Note: the PDK is modified. The flow below ran on IHP SG13G2 with a modified .lib file, in which the cells' delays, pin capacitances and power were randomly rescaled. The results are therefore not those of the original IHP SG13G2. The other PDK files (.lef, .gds, wire RC) are unchanged.

## src/rtl/qif_pkg.sv

```systemverilog
// Shared defaults for the QIF neuron, spike monitor and readout blocks.
// Keeping them here keeps timestamp and count widths consistent across blocks.
package qif_pkg;

    localparam int QIF_TS_W   = 16;
    localparam int QIF_DEPTH  = 8;
    localparam int QIF_WINDOW = 256;
    localparam int QIF_CNT_W  = 8;
    localparam int QIF_ISI_W  = 12;

endpackage

```

## src/rtl/qif_event_fifo.sv

```systemverilog
// Synchronous FIFO for spike timestamps.
// Pointers carry an extra wrap bit so that full and empty can be told apart.
module qif_event_fifo
    import qif_pkg::*;
#(
    parameter int W     = QIF_TS_W,
    parameter int DEPTH = QIF_DEPTH
) (
    input  logic         clk,
    input  logic         rst,
    input  logic         push,
    input  logic         pop,
    input  logic [W-1:0] din,
    output logic [W-1:0] dout,
    output logic         full,
    output logic         empty
);

    localparam int AW = $clog2(DEPTH);

    logic [W-1:0] r_mem [DEPTH];
    logic [AW:0]  r_wptr;
    logic [AW:0]  r_rptr;
    logic         w_pop;
    logic         w_push;

    assign empty  = (r_wptr == r_rptr);
    assign full   = (r_wptr[AW] != r_rptr[AW]) &&
                    (r_wptr[AW-1:0] == r_rptr[AW-1:0]);
    // A full FIFO still accepts a push when the head leaves in the same cycle.
    assign w_pop  = pop & ~empty;
    assign w_push = push & (~full | w_pop);
    assign dout   = r_mem[r_rptr[AW-1:0]];

    always_ff @(posedge clk) begin
        if (rst) begin
            r_wptr <= '0;
            r_rptr <= '0;
            for (int i = 0; i < DEPTH; i++) begin
                r_mem[i] <= '0;
            end
        end else begin
            if (w_push) begin
                r_mem[r_wptr[AW-1:0]] <= din;
                r_wptr                <= r_wptr + (AW+1)'(1);
            end
            if (w_pop) begin
                r_rptr <= r_rptr + (AW+1)'(1);
            end
        end
    end

endmodule

```

## src/rtl/qif_spike_monitor.sv

```systemverilog
// Spike monitor: edge timestamps into a FIFO, windowed spike rate, and
// inter-spike interval when built with SPIKE_MON_ISI_EN.
module qif_spike_monitor
    import qif_pkg::*;
#(
    parameter int TS_W   = QIF_TS_W,
    parameter int DEPTH  = QIF_DEPTH,
    parameter int WINDOW = QIF_WINDOW,
`ifdef SPIKE_MON_ISI_EN
    parameter int ISI_W  = QIF_ISI_W,
`endif
    parameter int CNT_W  = QIF_CNT_W
) (
    input  logic             clk,
    input  logic             rst,
    input  logic             en,
    input  logic             spike_in,
    output logic [TS_W-1:0]  evt_ts,
    output logic             evt_valid,
    input  logic             evt_ready,
    output logic             ovf,
    input  logic             clr_ovf,
    output logic [CNT_W-1:0] rate_count,
`ifdef SPIKE_MON_ISI_EN
    output logic [ISI_W-1:0] isi_out,
    output logic             isi_valid,
`endif
    output logic             rate_valid
);

    localparam int WC_W = $clog2(WINDOW);
    localparam logic [WC_W-1:0] WIN_LAST = WC_W'(WINDOW - 1);

    logic             r_spike_d;
    logic [TS_W-1:0]  r_ts;
    logic [WC_W-1:0]  r_win;
    logic [CNT_W-1:0] r_acc;
    logic [CNT_W-1:0] r_rate;
    logic             r_rate_v;
    logic             r_ovf;

    logic             w_edge;
    logic             w_full;
    logic             w_empty;
    logic             w_drop;
    logic [CNT_W-1:0] w_acc_sum;

    assign w_edge    = en & spike_in & ~r_spike_d;
    assign w_drop    = w_edge & w_full & ~evt_ready;
    assign w_acc_sum = (r_acc == '1) ? r_acc : r_acc + CNT_W'(w_edge);

    qif_event_fifo #(
        .W     (TS_W),
        .DEPTH (DEPTH)
    ) u_fifo (
        .clk   (clk),
        .rst   (rst),
        .push  (w_edge),
        .pop   (evt_ready),
        .din   (r_ts),
        .dout  (evt_ts),
        .full  (w_full),
        .empty (w_empty)
    );

    assign evt_valid  = ~w_empty;
    assign ovf        = r_ovf;
    assign rate_count = r_rate;
    assign rate_valid = r_rate_v;

    // The delayed level tracks spike_in even while disabled.
    always_ff @(posedge clk) begin
        if (rst) begin
            r_spike_d <= 1'b0;
            r_ts      <= '0;
        end else begin
            r_spike_d <= spike_in;
            if (en) begin
                r_ts <= r_ts + TS_W'(1);
            end
        end
    end

    always_ff @(posedge clk) begin
        if (rst) begin
            r_ovf <= 1'b0;
        end else if (w_drop) begin
            r_ovf <= 1'b1;
        end else if (clr_ovf) begin
            r_ovf <= 1'b0;
        end
    end

    // An edge in the closing cycle still belongs to the closing window.
    always_ff @(posedge clk) begin
        if (rst) begin
            r_win    <= '0;
            r_acc    <= '0;
            r_rate   <= '0;
            r_rate_v <= 1'b0;
        end else begin
            r_rate_v <= 1'b0;
            if (en) begin
                if (r_win == WIN_LAST) begin
                    r_rate   <= w_acc_sum;
                    r_rate_v <= 1'b1;
                    r_acc    <= '0;
                    r_win    <= '0;
                end else begin
                    r_acc <= w_acc_sum;
                    r_win <= r_win + WC_W'(1);
                end
            end
        end
    end

`ifdef SPIKE_MON_ISI_EN
    logic [ISI_W-1:0] r_isi_cnt;
    logic [ISI_W-1:0] r_isi;
    logic             r_isi_first;
    logic             r_isi_v;

    assign isi_out   = r_isi;
    assign isi_valid = r_isi_v;

    // The first edge only arms the interval counter.
    always_ff @(posedge clk) begin
        if (rst) begin
            r_isi_cnt   <= '0;
            r_isi       <= '0;
            r_isi_first <= 1'b0;
            r_isi_v     <= 1'b0;
        end else begin
            r_isi_v <= 1'b0;
            if (w_edge) begin
                r_isi_cnt <= ISI_W'(1);
                if (r_isi_first) begin
                    r_isi   <= r_isi_cnt;
                    r_isi_v <= 1'b1;
                end else begin
                    r_isi_first <= 1'b1;
                end
            end else if (en && r_isi_cnt != '1) begin
                r_isi_cnt <= r_isi_cnt + ISI_W'(1);
            end
        end
    end
`endif

endmodule
```

## config.mk

```make
export PLATFORM = ihp-sg13g2
export DESIGN_NAME = qif_spike_monitor
export DESIGN_NICKNAME = d
export VERILOG_FILES = /design/src/rtl/qif_pkg.sv /design/src/rtl/qif_event_fifo.sv /design/src/rtl/qif_spike_monitor.sv
export SDC_FILE = /design/constraint.sdc
export NUM_CORES = 1
export LEC_CHECK = 0
export BUFFER_PORTS_ARGS = -buffer_cell sg13g2_buf_2
export CAP_MARGIN = 25
export CORE_MARGIN = 30
export CORE_UTILIZATION = 55
export DETAILED_ROUTE_END_ITERATION = 6
export HOLD_SLACK_MARGIN = 0.03
export LIB_FILES = /design/modified/sg13g2_stdcell_typ_1p20V_25C.lib
export PLACE_DENSITY = 0.75
export SYNTH_ARGS = -nofsm -noshare
export SYNTH_HDL_FRONTEND = slang
export SYNTH_SLANG_ARGS = --single-unit
```

## constraint.sdc

```tcl
create_clock -name clk -period 6.2 [get_ports clk]
set_input_delay 0.31 -clock clk [delete_from_list [all_inputs] [get_ports clk]]
set_output_delay 0.31 -clock clk [all_outputs]
set_load 0.005 [all_outputs]
```

## ihp-sg13g2_excerpts/config.mk

```make
# Excerpt of ihp-sg13g2/config.mk
# A value set with ?= is a default, which the design's own settings replace.
export DONT_USE_CELLS += \
sg13g2_lgcp_1 \
sg13g2_sighold \
sg13g2_slgcp_1 \
sg13g2_dfrbp_2
export MIN_ROUTING_LAYER    ?= Metal2
export MAX_ROUTING_LAYER    ?= Metal5
```

## ihp-sg13g2_excerpts/tech.lef

```lef
# Excerpt of ihp-sg13g2/lef/sg13g2_tech.lef
LAYER Metal1
  TYPE ROUTING ;
  DIRECTION HORIZONTAL ;
  PITCH 0.42 ;
  WIDTH 0.16 ;
END Metal1
LAYER Metal2
  TYPE ROUTING ;
  DIRECTION VERTICAL ;
  PITCH 0.48 ;
  WIDTH 0.20 ;
END Metal2
LAYER Metal3
  TYPE ROUTING ;
  DIRECTION HORIZONTAL ;
  PITCH 0.42 ;
  WIDTH 0.20 ;
END Metal3
LAYER Metal4
  TYPE ROUTING ;
  DIRECTION VERTICAL ;
  PITCH 0.48 ;
  WIDTH 0.20 ;
END Metal4
LAYER Metal5
  TYPE ROUTING ;
  DIRECTION HORIZONTAL ;
  PITCH 0.42 ;
  WIDTH 0.20 ;
END Metal5
# Excerpt of ihp-sg13g2/lef/sg13g2_stdcell.lef
SITE CoreSite
  CLASS CORE ;
  SIZE 0.48 BY 3.78 ;
END CoreSite
```

## ihp-sg13g2_excerpts/setRC.tcl

```tcl
# Excerpt of ihp-sg13g2/setRC.tcl
# kohm/um and pF/um, for estimates until the routed wires are extracted.
set_layer_rc -layer Metal2 -resistance 2.53519E-03 -capacitance 1.69121E-04
set_layer_rc -layer Metal3 -resistance 1.54329E-03 -capacitance 1.82832E-04
set_layer_rc -layer Metal4 -resistance 6.31424E-04 -capacitance 1.66454E-04
set_layer_rc -layer Metal5 -resistance 6.84051E-04 -capacitance 8.57431E-05
set_wire_rc -signal -resistance 2.07259E-03 -capacitance 1.73072E-04
set_wire_rc -clock -resistance 2.48603E-03 -capacitance 1.44812E-04
```

## ihp-sg13g2_excerpts/modified/cells.lib

```liberty
/* Modified .lib (not the original IHP SG13G2 values) */
/* An excerpt, not the whole library; the values are the modified ones that the flow read. Cells:
   for some kinds of gate, the type with the most instances after synthesis of run 1. Some cells of
   the worst setup path after layout of run 1 are included. Delay tables are given for some arcs of
   that path, cut to the rows and columns near its slews and loads. Where several tables fit an
   arc's edges, the slowest sets its delay; tables that set no delay on this path are left out. The
   other tables are samples, cut to their first index points. Everything else is left out. */
/* /design/modified/sg13g2_stdcell_typ_1p20V_25C.lib (modified) */
library (sg13g2_stdcell_typ_1p20V_25C) {
  delay_model : table_lookup;
  capacitive_load_unit (1,pf);
  leakage_power_unit : "1pW";
  time_unit : "1ns";
  voltage_unit : "1V";
  nom_voltage : 1.2;
  power_lut_template (POWER_7x7ds1) {
    variable_1 : input_transition_time;
    variable_2 : total_output_net_capacitance;
  }
  lu_table_template (TIMING_DELAY_7x7ds1) {
    variable_1 : input_net_transition;
    variable_2 : total_output_net_capacitance;
  }
  power_lut_template (passive_POWER_7x1ds1) {
    variable_1 : input_transition_time;
  }
  cell (sg13g2_a21oi_1) {
    area : 9.072;
    cell_leakage_power : 54.949;
    pin (Y) {
      direction : "output";
      function : "!((A1*A2)+B1)";
      timing () {
        related_pin : "A1";
        timing_sense : negative_unate;
        timing_type : combinational;
        cell_rise (TIMING_DELAY_7x7ds1) {
          index_1 ("0.0186, 0.0966");
          index_2 ("0.001, 0.0234, 0.039");
          values ( \
            "0.0863148, 0.328814, 0.494474", \
            "0.133672, 0.388538, 0.554979" \
          );
        }
      }
    }
    pin (A1) {
      direction : "input";
      capacitance : 0.00337559;
    }
    pin (A2) {
      direction : "input";
      capacitance : 0.00341543;
    }
    pin (B1) {
      direction : "input";
      capacitance : 0.00322368;
    }
  }
  cell (sg13g2_and2_1) {
    area : 9.072;
    cell_leakage_power : 90.8226;
    pin (X) {
      direction : "output";
      function : "(A*B)";
      timing () {
        related_pin : "A";
        timing_sense : positive_unate;
        timing_type : combinational;
        cell_rise (TIMING_DELAY_7x7ds1) {
          index_1 ("0.0186, 0.0966");
          index_2 ("0.001, 0.0234");
          values ( \
            "0.121324, 0.2472", \
            "0.180232, 0.307888" \
          );
        }
      }
    }
    pin (A) {
      direction : "input";
      capacitance : 0.0022883;
    }
    pin (B) {
      direction : "input";
      capacitance : 0.00228251;
    }
  }
  cell (sg13g2_buf_1) {
    area : 7.2576;
    cell_leakage_power : 84.9441;
    pin (X) {
      direction : "output";
      function : "A";
      timing () {
        related_pin : "A";
        timing_sense : positive_unate;
        timing_type : combinational;
        cell_rise (TIMING_DELAY_7x7ds1) {
          index_1 ("0.3294, 0.6408, 1.263");
          index_2 ("0.0648, 0.108, 0.18");
          values ( \
            "0.43856, 0.604204, 0.880564", \
            "0.501819, 0.666848, 0.943031", \
            "0.59223, 0.757482, 1.03223" \
          );
        }
      }
    }
    pin (A) {
      direction : "input";
      capacitance : 0.00210495;
    }
  }
  cell (sg13g2_buf_2) {
    area : 9.072;
    pin (X) {
      direction : "output";
      function : "A";
      timing () {
        related_pin : "A";
        timing_sense : positive_unate;
        timing_type : combinational;
        cell_fall (TIMING_DELAY_7x7ds1) {
          index_1 ("0.0186, 0.0966, 0.174");
          index_2 ("0.001, 0.0468");
          values ( \
            "0.0842458, 0.169144", \
            "0.134314, 0.221006", \
            "0.167231, 0.256552" \
          );
        }
      }
    }
    pin (A) {
      direction : "input";
      capacitance : 0.00243591;
    }
  }
  cell (sg13g2_dfrbpq_1) {
    area : 48.9888;
    cell_leakage_power : 387.992;
    pin (Q) {
      direction : "output";
      function : "IQ";
      timing () {
        related_pin : "CLK";
        timing_sense : non_unate;
        timing_type : rising_edge;
        cell_rise (TIMING_DELAY_7x7ds1) {
          index_1 ("0.0186, 0.0966");
          index_2 ("0.039, 0.0648, 0.108");
          values ( \
            "0.3099, 0.393988, 0.533852", \
            "0.354667, 0.438336, 0.578292" \
          );
        }
      }
    }
    pin (CLK) {
      direction : "input";
      capacitance : 0.00240962;
      internal_power () {
        rise_power (passive_POWER_7x1ds1) {
          index_1 ("0.0186, 0.0966, 0.174");
          values ( \
            "0.0173435, 0.016737, 0.0167784" \
          );
        }
      }
    }
    pin (D) {
      direction : "input";
      capacitance : 0.00123507;
    }
    pin (RESET_B) {
      direction : "input";
      capacitance : 0.00442539;
    }
    ff (IQ,IQN) {
      clear : "RESET_B'";
      clocked_on : "CLK";
      next_state : "D";
    }
  }
  cell (sg13g2_inv_1) {
    area : 5.4432;
    cell_leakage_power : 35.9118;
    pin (Y) {
      direction : "output";
      function : "!(A)";
      timing () {
        related_pin : "A";
        timing_sense : negative_unate;
        timing_type : combinational;
        cell_rise (TIMING_DELAY_7x7ds1) {
          index_1 ("0.0186, 0.0966");
          index_2 ("0.001, 0.0234");
          values ( \
            "0.0222099, 0.0916887", \
            "0.0430201, 0.137569" \
          );
        }
      }
    }
    pin (A) {
      direction : "input";
      capacitance : 0.0026954;
    }
  }
  cell (sg13g2_mux2_1) {
    area : 18.144;
    cell_leakage_power : 184.754;
    pin (X) {
      direction : "output";
      function : "(!S*A0)+(S*A1)";
      timing () {
        related_pin : "A1";
        timing_sense : positive_unate;
        timing_type : combinational;
        cell_fall (TIMING_DELAY_7x7ds1) {
          index_1 ("0.0186, 0.0966");
          index_2 ("0.001, 0.0234");
          values ( \
            "0.126092, 0.223298", \
            "0.167278, 0.265768" \
          );
        }
      }
      internal_power () {
        related_pin : "S";
        rise_power (POWER_7x7ds1) {
          index_1 ("0.0186, 0.0966");
          index_2 ("0.001, 0.0234, 0.039");
          values ( \
            "0.00943984, 0.00983566, 0.00986426", \
            "0.00934485, 0.0097206, 0.00978134" \
          );
        }
      }
    }
    pin (A0) {
      direction : "input";
      capacitance : 0.00297519;
    }
    pin (A1) {
      direction : "input";
      capacitance : 0.00308653;
    }
    pin (S) {
      direction : "input";
      capacitance : 0.00540383;
    }
  }
  cell (sg13g2_mux4_1) {
    area : 38.1024;
    pin (X) {
      direction : "output";
      function : "(A0*(!S0*!S1))+(A1*(S0*!S1))+(A2*(!S0*S1))+(A3*(S0*S1))";
      timing () {
        related_pin : "S0";
        timing_sense : negative_unate;
        timing_type : combinational;
        when : "(A2 * !A3 * S1)";
        cell_fall (TIMING_DELAY_7x7ds1) {
          index_1 ("0.3294, 0.6408, 1.263");
          index_2 ("0.001, 0.0234");
          values ( \
            "0.385902, 0.490584", \
            "0.45808, 0.563109", \
            "0.562884, 0.668612" \
          );
        }
      }
    }
    pin (A0) {
      direction : "input";
      capacitance : 0.00297717;
    }
    pin (A1) {
      direction : "input";
      capacitance : 0.00295292;
    }
    pin (A2) {
      direction : "input";
      capacitance : 0.00297572;
    }
    pin (A3) {
      direction : "input";
      capacitance : 0.00304181;
    }
    pin (S0) {
      direction : "input";
      capacitance : 0.00882619;
    }
    pin (S1) {
      direction : "input";
      capacitance : 0.00536931;
    }
  }
  cell (sg13g2_nand2_1) {
    area : 7.2576;
    cell_leakage_power : 39.8103;
    pin (Y) {
      direction : "output";
      function : "!(A*B)";
      timing () {
        related_pin : "A";
        timing_sense : negative_unate;
        timing_type : combinational;
        cell_rise (TIMING_DELAY_7x7ds1) {
          index_1 ("0.0186, 0.0966, 0.174");
          index_2 ("0.001, 0.0234, 0.039");
          values ( \
            "0.0283975, 0.108575, 0.16262", \
            "0.054632, 0.161891, 0.217864", \
            "0.0677241, 0.204135, 0.266792" \
          );
        }
      }
    }
    pin (A) {
      direction : "input";
      capacitance : 0.00323224;
    }
    pin (B) {
      direction : "input";
      capacitance : 0.00333549;
    }
  }
  cell (sg13g2_nor2b_1) {
    area : 9.072;
    cell_leakage_power : 84.6677;
    pin (Y) {
      direction : "output";
      function : "!(A+!B_N)";
      timing () {
        related_pin : "A";
        timing_sense : negative_unate;
        timing_type : combinational;
        cell_rise (TIMING_DELAY_7x7ds1) {
          index_1 ("0.0186, 0.0966");
          index_2 ("0.001, 0.0234");
          values ( \
            "0.0625199, 0.297516", \
            "0.10311, 0.359947" \
          );
        }
      }
      internal_power () {
        related_pin : "B_N";
        rise_power (POWER_7x7ds1) {
          index_1 ("0.0186, 0.0966, 0.174");
          index_2 ("0.001, 0.0234, 0.039");
          values ( \
            "0.00611218, 0.00634648, 0.00632975", \
            "0.00597261, 0.00627252, 0.00640375", \
            "0.00592589, 0.00620136, 0.00621092" \
          );
        }
      }
    }
    pin (A) {
      direction : "input";
      capacitance : 0.00266037;
    }
    pin (B_N) {
      direction : "input";
      capacitance : 0.002062;
    }
  }
  cell (sg13g2_o21ai_1) {
    area : 9.072;
    cell_leakage_power : 65.8528;
    pin (Y) {
      direction : "output";
      function : "!((A1+A2)*B1)";
      timing () {
        related_pin : "A1";
        timing_sense : negative_unate;
        timing_type : combinational;
        cell_rise (TIMING_DELAY_7x7ds1) {
          index_1 ("0.0186, 0.0966");
          index_2 ("0.001, 0.0234, 0.039");
          values ( \
            "0.0782046, 0.261644, 0.387251", \
            "0.111558, 0.299557, 0.425496" \
          );
        }
      }
    }
    pin (A1) {
      direction : "input";
      capacitance : 0.00269724;
    }
    pin (A2) {
      direction : "input";
      capacitance : 0.00267248;
    }
    pin (B1) {
      direction : "input";
      capacitance : 0.0025677;
    }
  }
  cell (sg13g2_or2_1) {
    area : 9.072;
    cell_leakage_power : 101.108;
    pin (X) {
      direction : "output";
      function : "(A+B)";
      timing () {
        related_pin : "A";
        timing_sense : positive_unate;
        timing_type : combinational;
        cell_rise (TIMING_DELAY_7x7ds1) {
          index_1 ("0.0186, 0.0966, 0.174");
          index_2 ("0.001, 0.0234");
          values ( \
            "0.0653854, 0.141916", \
            "0.108495, 0.185632", \
            "0.136297, 0.214442" \
          );
        }
      }
    }
    pin (A) {
      direction : "input";
      capacitance : 0.00239469;
    }
    pin (B) {
      direction : "input";
      capacitance : 0.00222821;
    }
  }
  cell (sg13g2_tiehi) {
    area : 7.2576;
    cell_leakage_power : 24.9684;
    pin (L_HI) {
      direction : "output";
      function : "1";
    }
  }
  cell (sg13g2_xnor2_1) {
    area : 14.5152;
    cell_leakage_power : 126.599;
    pin (Y) {
      direction : "output";
      function : "!(A^B)";
      timing () {
        related_pin : "A";
        timing_sense : non_unate;
        timing_type : combinational;
        cell_rise (TIMING_DELAY_7x7ds1) {
          index_1 ("0.0186, 0.0966, 0.174");
          index_2 ("0.001, 0.0234, 0.039");
          values ( \
            "0.0990009, 0.339275, 0.502952", \
            "0.149127, 0.397821, 0.56216", \
            "0.180266, 0.448388, 0.614146" \
          );
        }
      }
    }
    pin (A) {
      direction : "input";
      capacitance : 0.00652128;
    }
    pin (B) {
      direction : "input";
      capacitance : 0.00590244;
    }
  }
}
```

# results with the modified .lib
Word-level counts from Yosys, hierarchy flattened:

Memories as Yosys holds them, arrays and structs flattened. A register that Yosys moved wholly into a read port is not among the register bits.
Index checks and enable logic that the tools add are counted.

* reductions and logical operators: 5
* equality and inequality tests: 5
* bitwise operators: 12
* add/sub/neg operators: 5
* multiplexer cells: 16

Operator list (count)
* $mux W8: 3
* $add A16 B1 Y16 const B: 1
* $eq A8 B8 Y1 const B: 2
* $mux W16: 1
* $reduce_or A16 Y1: 1
* $mux W1: 9
* $mux W3: 3
* $add A4 B1 Y4 const B: 2
* $add A8 B1 Y8: 1
* $add A8 B1 Y8 const B: 1
* $and A1 B1 Y1: 6
* $not A1 Y1: 5
* $eq A4 B4 Y1: 1
* $eq A3 B3 Y1: 1
* $reduce_and A2 Y1: 1
* $reduce_bool A2 Y1: 1
* $reduce_or A2 Y1: 1
* $logic_and A1 B1 Y1: 1
* $ne A1 B1 Y1: 1
* $or A1 B1 Y1: 1

* memories kept: 1
* bits in registers: 51
* bits of input ports: 6
* bits in writable memories: 128
* output and inout port bits: 27
* word-level logic and storage cells: 53

Memories
* u_fifo.r_mem: depth 8, width 16, read ports 1, clocked after memory_dff 1, wr ports 8, line qif_event_fifo.sv:21 `logic [W-1:0] r_mem [DEPTH];`

Logic depth before layout (Yosys ltp):

Gate-level depths: netlist of run 1.

* depth in word-level cells: 10
* mapped depth: 10
* mapped depth without buffers: 5

By module:

A second synthesis of run 1 with hierarchy kept.

* cell total of the unflattened synthesis: 798
* area, all modules: 17298.4 um^2

By module, submodules not included
* qif_event_fifo: cells each 569, times used 1, area each 13326.8 um^2, seq. area each 6809.4 um^2
* qif_spike_monitor: cells each 229, times used 1, area each 3971.6 um^2, seq. area each 2106.5 um^2

Worst setup path after synthesis of run 1:

No wires, ideal clock.

* path kind: reg2reg
* start: register u_fifo.r_wptr[0]
* end: memory u_fifo.r_mem[7][10] in the netlist's numbering
* slack: 4211 ps
* library setup time: 151 ps
* period minus slack after synthesis: 1989 ps
* arrival: 1839 ps
* buffers on the path: 5
* data required time: 6049 ps
* stages on the path, launching flop included: 11
* cell sequence: dfrbpq_1 > buf_16 > xnor2_1 > and3_1 > buf_4 > a21oi_2 > buf_8 > a21o_1 > buf_8 > buf_16 > o21ai_1

RTL lines
* from (decl): line qif_event_fifo.sv:22 `logic [AW:0] r_wptr;`
* from (signal assigned): line qif_event_fifo.sv:45 `r_wptr <= r_wptr + (AW+1)'(1);`
* to (decl): line qif_event_fifo.sv:21

Use of the excerpt's cells after synthesis of run 1:

Cells by type
* dfrbpq_1: count 182, area 8916.0 um^2
* mux2_1: count 108, area 1959.6 um^2
* nor2b_1: count 101, area 916.3 um^2
* nand2_1: count 50, area 362.9 um^2
* inv_1: count 43, area 234.1 um^2
* buf_1: count 41, area 297.6 um^2
* o21ai_1: count 38, area 344.7 um^2
* mux4_1: count 32, area 1219.3 um^2
* xnor2_1: count 24, area 348.4 um^2
* a21oi_1: count 12, area 108.9 um^2
* and2_1: count 7, area 63.5 um^2
* or2_1: count 6, area 54.4 um^2
* buf_2: count 5, area 45.4 um^2
* tiehi: count 1, area 7.3 um^2
* other types (21): count 169, area 2188.2 um^2
* all cells: count 819, area 17066.2 um^2

Worst setup path after layout of run 1, arc by arc:

With extracted wires. A load is pins plus wire; the timer also models wire resistance, so a delay can differ from the table's value at that load.

* path kind: reg2out
* launch clock arrival: 0.5211 ns

Arc by arc
* dfrbpq_1: timing arc CLK -> Q, edges rise -> rise, wire delay to the input 0.0000 ns, input transition 0.0349 ns, fanout 8, load 0.0970 pF, cell delay 0.5069 ns
* buf_1: timing arc A -> X, edges rise -> rise, wire delay to the input 0.0003 ns, input transition 0.4614 ns, fanout 6, load 0.0754 pF, cell delay 0.5045 ns
* buf_1: timing arc A -> X, edges rise -> rise, wire delay to the input 0.0026 ns, input transition 0.4290 ns, fanout 8, load 0.1015 pF, cell delay 0.5975 ns
* mux4_1: timing arc S0 -> X, edges rise -> fall, wire delay to the input 0.0017 ns, input transition 0.5734 ns, fanout 1, load 0.0054 pF, cell delay 0.4629 ns
* mux2_1: timing arc A1 -> X, edges fall -> fall, wire delay to the input 0.0001 ns, input transition 0.0737 ns, fanout 1, load 0.0097 pF, cell delay 0.1932 ns
* buf_2: timing arc A -> X, edges fall -> fall, wire delay to the input 0.0001 ns, input transition 0.0698 ns, fanout 1, load 0.0095 pF, cell delay 0.1330 ns

* arrival: 2.9241 ns
* data required time: 5.8900 ns
* slack: 2.9659 ns

# results with the modified .lib
==> results of run 1 <==
power groups by stage:
stage / logic (uW) / clock network, uW / registers, uW
finish: 96.0 / 1410 / 2510
global route: 106 / 1480 / 2510
CTS: 93.9 / 1420 / 2510
detailed placement: 93.5 / 0 / 2540
global placement: 91.7 / 0 / 2540
floorplan: 95.2 / 0 / 2540
area by class of cell:
type	count	area, sq um	area share
clock buffers	59	1590	0.0812
inverters	44	241	0.0123
multi-input cells	512	6720	0.342
flip-flops and latches	182	8920	0.454
tie cells	182	1320	0.0673
repair buffers	108	851	0.0433
tightest hold or removal path: cells and delay by family:
family,cells,cell delay [ns]
compound gates,1,0.11
buf+inv,1,0.07
simple gates,1,0.08
per-layer routing:
metal | vias up | GRT usage | routed length, um
Metal2 | 2655 | 0.169 | 14700
Metal3 | 100 | 0.109 | 12400
Metal4 | 7 | 0.0000788 | 641
Metal1 | 3267 | - | -
Metal5 | - | 0 | 37
how the worst max path moves through the flow:
stage,start,end,slack [ns],cells after the start
final,flip-flop,evt_ts[13],2.97,5
after global routing,flip-flop,evt_ts[10],2.79,5
after CTS,flip-flop,evt_ts[10],2.94,5
after detailed placement,en,u_fifo.r_mem[5][3],3.33,7
after global placement,en,u_fifo.r_mem[5][3],3.41,7
after floorplan,u_fifo.r_wptr[0],u_fifo.r_mem[7][10],4.21,10
flip-flops by register name (all words and copies together), names as in the netlist, named ones only:
register / cells
r_win: 8
r_ts: 16
ovf: 1
rate_count: 8
r_spike_d: 1
u_fifo.r_rptr: 4
u_fifo.r_mem: 128
u_fifo.r_wptr: 4
rate_valid: 1
r_acc: 8
cells by family (layout without fill, tap and decap cells):
family | count (synthesis) | after routing
flip-flops | 182 | 182
multiplexers | 144 | 144
XOR/XNOR | 35 | 35
other | 1 | 182
AO/OA/AOI/OAI | 59 | 59
buffers and inverters | 124 | 211
AND/OR/NAND/NOR | 274 | 274
placed cells by master, fill, tap and decap left out, types with 4 or more instances in the layout:
cell,n
dfrbpq_1,182
tiehi,182
mux2_1,108
nor2b_1,101
buf_1,75
nor2_1,50
nand2_1,50
inv_1,43
buf_2,42
o21ai_1,38
buf_8,33
mux4_1,32
xnor2_1,24
nand4_1,16
nor3_1,16
buf_16,16
nand3_1,14
a21oi_1,12
xor2_1,11
and2_1,7
or2_1,6
a21o_1,5
mux2_2,4
per-stage QoR:
stage | utilization | std cells | hold WS (ns)
floorplan | - | 1000 | 0.320
global placement | 0.590 | 1027 | 0.335
detailed placement | 0.590 | 1027 | 0.338
CTS | 0.642 | 1086 | 0.0319
global route | 0.643 | 1087 | 0.108
finish | 0.643 | 1087 | 0.103
==> out/results.tsv, run 1 <==
metric	value	unit
Hold Crit Start	clr_ovf	
worst reg-to-reg path cell count	7	
failing checks	fanout limit	
GRT overflow	0	
pin count of the biggest net entering global routing	17	
Initial Util	0.559	
final setup TNS	0	ns
GPL Wtd Cong	0.480	
most common library cells after synthesis	182 x dfrbpq_1, 108 x mux2_1, 101 x nor2b_1	
yosys warns	1	
DRC marker count from the first detailed-route iteration	205	
leakage	0.416	uW
Seq pwr share	0.625	
post-route ant nets	0	
n_taps	0	
clock-pin slew on the worst setup and hold paths	0.04	ns
Max stage delay on crit path	0.60	ns
critical path required time	5.89	ns
global-route wire length before repair	43700	um
crit path launch type	flip-flop	
Detailed Routing Iterations Pass 1	4	
Placement Setup Slack	3.33	ns
IO Port Bufs	32	
routed vias/inst	5.55	
Worst Hold Depth	3	
Distinct cells, synth	35	
most frequent cell after synthesis	dfrbpq_1	
switching part of the total	0.101	
period utilisation layout	0.522	
FF-to-FF setup slack	3.37	ns
Core Region	30500	sq um
post-CTS resize count	0	
CP bufs+invs	3	
pin slew with the least headroom to its limit	0.592	ns
CP dominant cell by count	buf_1	
Clk pwr share	0.351	
cell internal pwr	3610	uW
status	complete, but fails checks	
Post-Syn Area	17100	sq um
largest area contributor in the netlist	dfrbpq_1	
Remaining DRCs	0	
Setup crit end kind	primary output	
CTS max path bufs	3	
CTS tree	done	
ANT cells	0	
fill cell count	1414	
Logic pwr share	0.024	
Synth top area share	0.522	
routed wire length	27700	um
Horiz. Die Dim	236	um
RSZ-0062 raised after global routing	false	
mux contribution to synthesized area	0.191	
Hold Path Class	input port to flip-flop	
clk root buf	buf_8	
Std-Cell Rows	46	
via count	6029	
clk sink count	182	
xor/xnor share of the synthesized area	0.0298	
DP HPWL	20100	um
Max Clock Skew	0.00583	ns
CP Data Arrival Time	2.92	ns
compound-cell area share of the yosys netlist	0.0337	
WL/cell	25.5	um
CP max FO	8	
max-fanout violation count	1	
Tot GR Track Use	0.0681	
Slowest-stage cell, CP	buf_1	
Crit Path Class	flip-flop to primary output	
share of cells above drive strength 1	0.0938	
final setup fails	0	
largest family of logic cells by synthesized area	multiplexers	
post-synthesis simple-gate area fraction	0.139	
initial antenna violation count	0	
vias in the first global route	6441	
Hold Crit Endpoint	ovf	
Max Fclk	309	MHz
PD cells	204	nW/um^2
RR Endpoint	u_fifo.r_mem[5][3]	
Num CTS Buffers	49	
register bit total from synthesis	182	
sequential area share after synthesis	0.522	
Cells after Synth	819	
Slew Viols, Final	0	
Synth Flop Type	dfrbpq_1	
reg2reg start	u_fifo.r_rptr[0]	
final instance area	19600	sq um
NumNets Final	1085	
Area Overhead vs Synth	15.1	%
worst rel slew slack	0.764	
hold_buf cts	0	
total power	4020	uW
Top delay family on crit path	buffers and inverters	
Syn Area/Cell	20.8	sq um
Die Height	236	um
max_cap viols	0	
setup bufs post-CTS	0	
io pins	33	
Psw	406	uW
worst skew pair latency	0.53	ns
Synth area leaders	dfrbpq_1 52%, mux2_1 11%, mux4_1 7.1%	
crit path cell chain	buf_1 > buf_1 > mux4_1 > mux2_1 > buf_2	
placement-stage cell area	18000	sq um
Peak VDD IR	2.31	mV
minimum clock period	3.23	ns
die footprint	55800	sq um
final setup margin	2.97	ns
H-tree Lvls	5	
Final Hold Vio Count	0	
Power figures use the tool's default switching activity.
==> run 2, diff against run 1 <==
==> constraint.sdc (replaced) <==
create_clock -name clk -period 3.25 [get_ports clk]
set_input_delay 0.1625 -clock clk [delete_from_list [all_inputs] [get_ports clk]]
set_output_delay 0.1625 -clock clk [all_outputs]
set_load 0.005 [all_outputs]
# results with the modified .lib
==> out/results.tsv, run 2 (synthesis results as in run 1) <==
metric	value	unit
routed wire length	27600	um
worst reg-to-reg path cell count	7	
final setup margin	0.465	ns
fill cell count	1443	
pin slew with the least headroom to its limit	0.586	ns
Num CTS Buffers	49	
routed vias/inst	5.58	
cell internal pwr	6890	uW
failing checks	fanout limit	
setup bufs post-CTS	0	
Detailed Routing Iterations Pass 1	4	
Tot GR Track Use	0.0676	
max reg flops	128	
Core Region	30500	sq um
Metal2 WL	14700	um
CP max FO	7	
crit path launch type	flip-flop	
H-tree Lvls	5	
Clk pwr share	0.350	
FF-to-FF setup slack	0.46	ns
Initial Util	0.559	
CTS tree	done	
final setup fails	0	
multi-input logic area	6720	sq um
post-route ant nets	0	
max_cap viols	0	
GPL Wtd Cong	0.480	
max-fanout violation count	1	
Regs by FF count	u_fifo.r_mem: 128 flops, r_ts: 16 flops	
Psw	774	uW
Hold Path Class	input port to flip-flop	
placed insts	1032	
Non-Filler Instances	1093	
GRT overflow	0	
DP HPWL	20100	um
RR Endpoint	u_fifo.r_mem[6][1]	
Final Hold Vio Count	0	
die footprint	55800	sq um
PD cells	389	nW/um^2
Largest Register	u_fifo.r_mem	
IO Port Bufs	32	
CP dominant cell by count	buf_1	
NumNets Final	1091	
worst skew pair latency	0.53	ns
n_taps	0	
Detail Route Metal4 WL	595	um
Placement Setup Slack	0.500	ns
minimum clock period	2.79	ns
final setup TNS	0	ns
status	complete, but fails checks	
CP Data Arrival Time	3.17	ns
Area Overhead vs Synth	15.4	%
Max stage delay on crit path	0.51	ns
Reg area	8920	sq um
via count	6099	
Metal3 wire len	12300	um
switching part of the total	0.101	
vias in the first global route	6472	
Peak VDD IR	5.75	mV
RSZ-0062 raised after global routing	false	
Max Fclk	359	MHz
WL/cell	25.2	um
DRC marker count from the first detailed-route iteration	318	
Die Height	236	um
Slew Viols, Final	0	
initial antenna violation count	0	
Remaining DRCs	0	
Setup crit end kind	flip-flop	
Critical Path Sink	u_fifo.r_mem[6][1]	
pin count of the biggest net entering global routing	17	
commonest cells after routing, fill and taps aside	182 x dfrbpq_1, 182 x tiehi, 108 x mux2_1	
clk root buf	buf_8	
reg2reg start	u_fifo.r_wptr[2]	
Slowest-stage cell, CP	nand3_1	
share of cells above drive strength 1	0.0942	
io pins	33	
period utilisation layout	0.857	
leakage	0.410	uW
Logic pwr share	0.025	
critical path required time	3.63	ns
Seq pwr share	0.625	
Max Clock Skew	0.0103	ns
crit path cell chain	xnor2_1 > and3_1 > a21oi_2 > buf_1 > nand3_1 > buf_1 > mux2_1	
CTS max path bufs	3	
Crit Path Class	flip-flop to flip-flop	
ANT cells	0	
clk sink count	182	
Std-Cell Rows	46	
clock-pin slew on the worst setup and hold paths	0.04	ns
critical path startpoint	u_fifo.r_wptr[2]	
worst rel slew slack	0.766	
Horiz. Die Dim	236	um
global-route wire length before repair	43400	um
[run 2: power by group through the flow]
stage | Clock, uW | Sequential, uW | Combinational [uW]
floorplan | 0 | 4840 | 181
global placement | 0 | 4850 | 183
detailed placement | 0 | 4850 | 183
CTS | 2710 | 4790 | 186
global route | 2800 | 4790 | 209
finish | 2680 | 4790 | 190
[run 2: worst min path at each step]
stage | cells past startpoint | startpoint | to | slack [ns]
floorplan | 1 | spike_in | r_spike_d | 0.30
CTS | 3 | rst | u_fifo.r_mem[5][0] | 0.08
global route | 3 | rst | u_fifo.r_mem[5][0] | 0.08
global placement | 2 | u_fifo.r_mem[3][9] | u_fifo.r_mem[3][9] | 0.34
detailed placement | 2 | u_fifo.r_mem[3][9] | u_fifo.r_mem[3][9] | 0.34
finish | 3 | rst | u_fifo.r_mem[5][0] | 0.11
[run 2: layout make-up]
type                       instances  area share
clock buffer                      59      0.0810
inverter                          44      0.0123
multi-input combinational        512       0.341
sequential                       182       0.453
tie                              182      0.0671
timing repair buffer             114      0.0460
[run 2: timing repair]
action                                 4_1_cts  5_1_grt
hold buffers                                 2        0
setup endpoints to repair                    0        0
endpoints found under the hold margin        2        0
resized for setup                            0        0
[run 2: stage by stage]
stage | utilization | total power (uW) | hold WS (ns) | area (sq um)
after CTS | 0.645 | 7680 | 0.0814 | 19700
final | 0.645 | 7660 | 0.108 | 19700
after floorplan | - | 5020 | 0.303 | 18400
after detailed placement | 0.591 | 5030 | 0.342 | 18100
after global placement | 0.591 | 5030 | 0.337 | 18100
after global routing | 0.645 | 7800 | 0.0761 | 19700
[run 2: routing by layer]
metal   global-route usage  up-vias
Metal5                   0        -
Metal4             0.00158        2
Metal3               0.109       82
Metal2               0.166     2728
Metal1                   -     3287
[run 2: worst max-delay path: cells and delay by family, from the launching register on]
kind / cells / cell delay [ns]
DFF: 1 / 0.25
and+or+nand+nor: 2 / 0.86
muxes: 1 / 0.25
buffers and inverters: 2 / 0.71
xor gates and xnor gates: 1 / 0.25
AOI/OAI and AO/OA: 1 / 0.31
==> run 3, diff against run 2 <==
--- a/config.mk
+++ b/config.mk
@@ -9,6 +9,7 @@
 export CAP_MARGIN = 25
 export CORE_MARGIN = 30
 export CORE_UTILIZATION = 55
+export CTS_BUF_LIST = sg13g2_buf_16
 export DETAILED_ROUTE_END_ITERATION = 6
 export HOLD_SLACK_MARGIN = 0.03
 export LIB_FILES = /design/modified/sg13g2_stdcell_typ_1p20V_25C.lib
# results with the modified .lib
==> out/results.tsv, run 3 (synthesis results as in run 1) <==
metric	value	unit
status	complete, but fails checks	
failing checks	fanout limit	
Max Fclk	357	MHz
io pins	33	
Peak VDD IR	4.81	mV
FF-to-FF setup slack	0.45	ns
CP Data Arrival Time	3.07	ns
final setup TNS	0	ns
Largest Register	u_fifo.r_mem	
pin count of the biggest net entering global routing	17	
final setup margin	0.450	ns
CP max FO	7	
global-route wire length before repair	43700	um
Horiz. Die Dim	236	um
Slew Viols, Final	0	
Hold Path Class	input port to flip-flop	
Max Clock Skew	0.0219	ns
Slowest-stage cell, CP	nand3_1	
final hold slack	0.222	ns
leakage	0.411	uW
critical path required time	3.52	ns
post-route ant nets	0	
clock-pin slew on the worst setup and hold paths	0.03	ns
Placement Setup Slack	0.500	ns
max_cap viols	0	
DP HPWL	20100	um
WL/cell	25.5	um
NumNets Final	1091	
max-fanout violation count	1	
share of cells above drive strength 1	0.0851	
Final Hold Vio Count	0	
RSZ-0062 raised after global routing	false	
placement-stage cell area	18100	sq um
Crit Path Class	input port to flip-flop	
die footprint	55800	sq um
clk root buf	buf_16	
PD cells	425	nW/um^2
Initial Util	0.559	
critical path startpoint	spike_in	
Remaining DRCs	0	
commonest cells after routing, fill and taps aside	182 x dfrbpq_1, 182 x tiehi, 108 x mux2_1	
routed wire length	27900	um
H-tree Lvls	5	
Core Region	30500	sq um
GRT overflow	0	
routed vias/inst	5.56	
total power	8660	uW
max reg flops	128	
crit path cell chain	dlygate4sd3_1 > buf_2 > nand3b_1 > a21oi_2 > buf_1 > nand3_1 > buf_1 > mux2_1	
GPL Wtd Cong	0.480	
crit path launch type	input port	
Setup crit end kind	flip-flop	
ANT cells	0	
Std-Cell Rows	46	
Num CTS Buffers	49	
clk sink count	182	
n_taps	0	
final setup fails	0	
Die Height	236	um
CP dominant cell by count	buf_1	
Hold Crit Start	rst	
Max stage delay on crit path	0.50	ns
minimum clock period	2.80	ns
period utilisation layout	0.862	
worst rel slew slack	0.772	
IO Port Bufs	32	
Regs by FF count	u_fifo.r_mem: 128 flops, r_ts: 16 flops	
CTS tree	done	
vias in the first global route	6511	
worst skew pair latency	0.42	ns
Area Overhead vs Synth	19.4	%
Detailed Routing Iterations Pass 1	4	
via count	6078	
final instance area	20400	sq um
pin slew with the least headroom to its limit	0.571	ns
initial antenna violation count	0	
reg2reg start	u_fifo.r_wptr[2]	
DRC marker count from the first detailed-route iteration	308	
CTS max path bufs	3	
Tot GR Track Use	0.0680	
==> run 3: changes by cell type in the layout (fill, tap and decap cells not counted), sizes merged <==
cell  before  now
inv       44   54
buf      171  161
==> run 3: what timing repair did <==
| action | CTS | global route |
|---|---|---|
| setup buffers | 0 | 0 |
| hold endpoints to repair | 2 | 0 |
| hold buffers | 2 | 0 |
| resized for setup | 0 | 0 |
==> run 3: metal layers <==
| metal | global-route usage | wire length, um | vias to the layer above |
|---|---|---|---|
| Metal4 | 0.00158 | 630 | 2 |
| Metal3 | 0.109 | 12300 | 82 |
| Metal5 | 0 | 12 | - |
| Metal2 | 0.168 | 14900 | 2707 |
| Metal1 | - | - | 3287 |
==> run 3: critical path: cells and delay by family <==
family | cells | cell delay, ns
buffers and inverters | 4 | 1.30
and+or+nand+nor | 2 | 0.89
muxes | 1 | 0.25
AOI/OAI and AO/OA | 1 | 0.45
==> run 3: path summary, 6_finish.rpt <==
check,endpoint,depth (start not counted)
worst max register to register,u_fifo.r_mem[6][1],7
worst min register to register,u_fifo.r_mem[7][8],2
worst max-delay path,u_fifo.r_mem[6][1],8
worst min-delay path,u_fifo.r_mem[5][0],3
==> run 3: area by class of cell <==
cell class,instances,area (sq um)
Tie cell,182,1320
Clock buffer,49,2220
Clock inverter,10,54.4
Sequential cell,182,8920
Timing Repair Buffer,114,905
Multi-Input combinational cell,512,6720
Fill cell,1367,10200
Inverter,44,241
==> run 3: power by group <==
group	internal [uW]	switching, uW
combinational	85.3	104
clock	2910	768
sequential	4790	12.1
==> run 3: per-stage QoR <==
step,utilization,cells
after detailed placement,0.591,1032
final,0.667,1093
after global routing,0.667,1093
after CTS,0.667,1093
after global placement,0.591,1032
after floorplan,-,1000
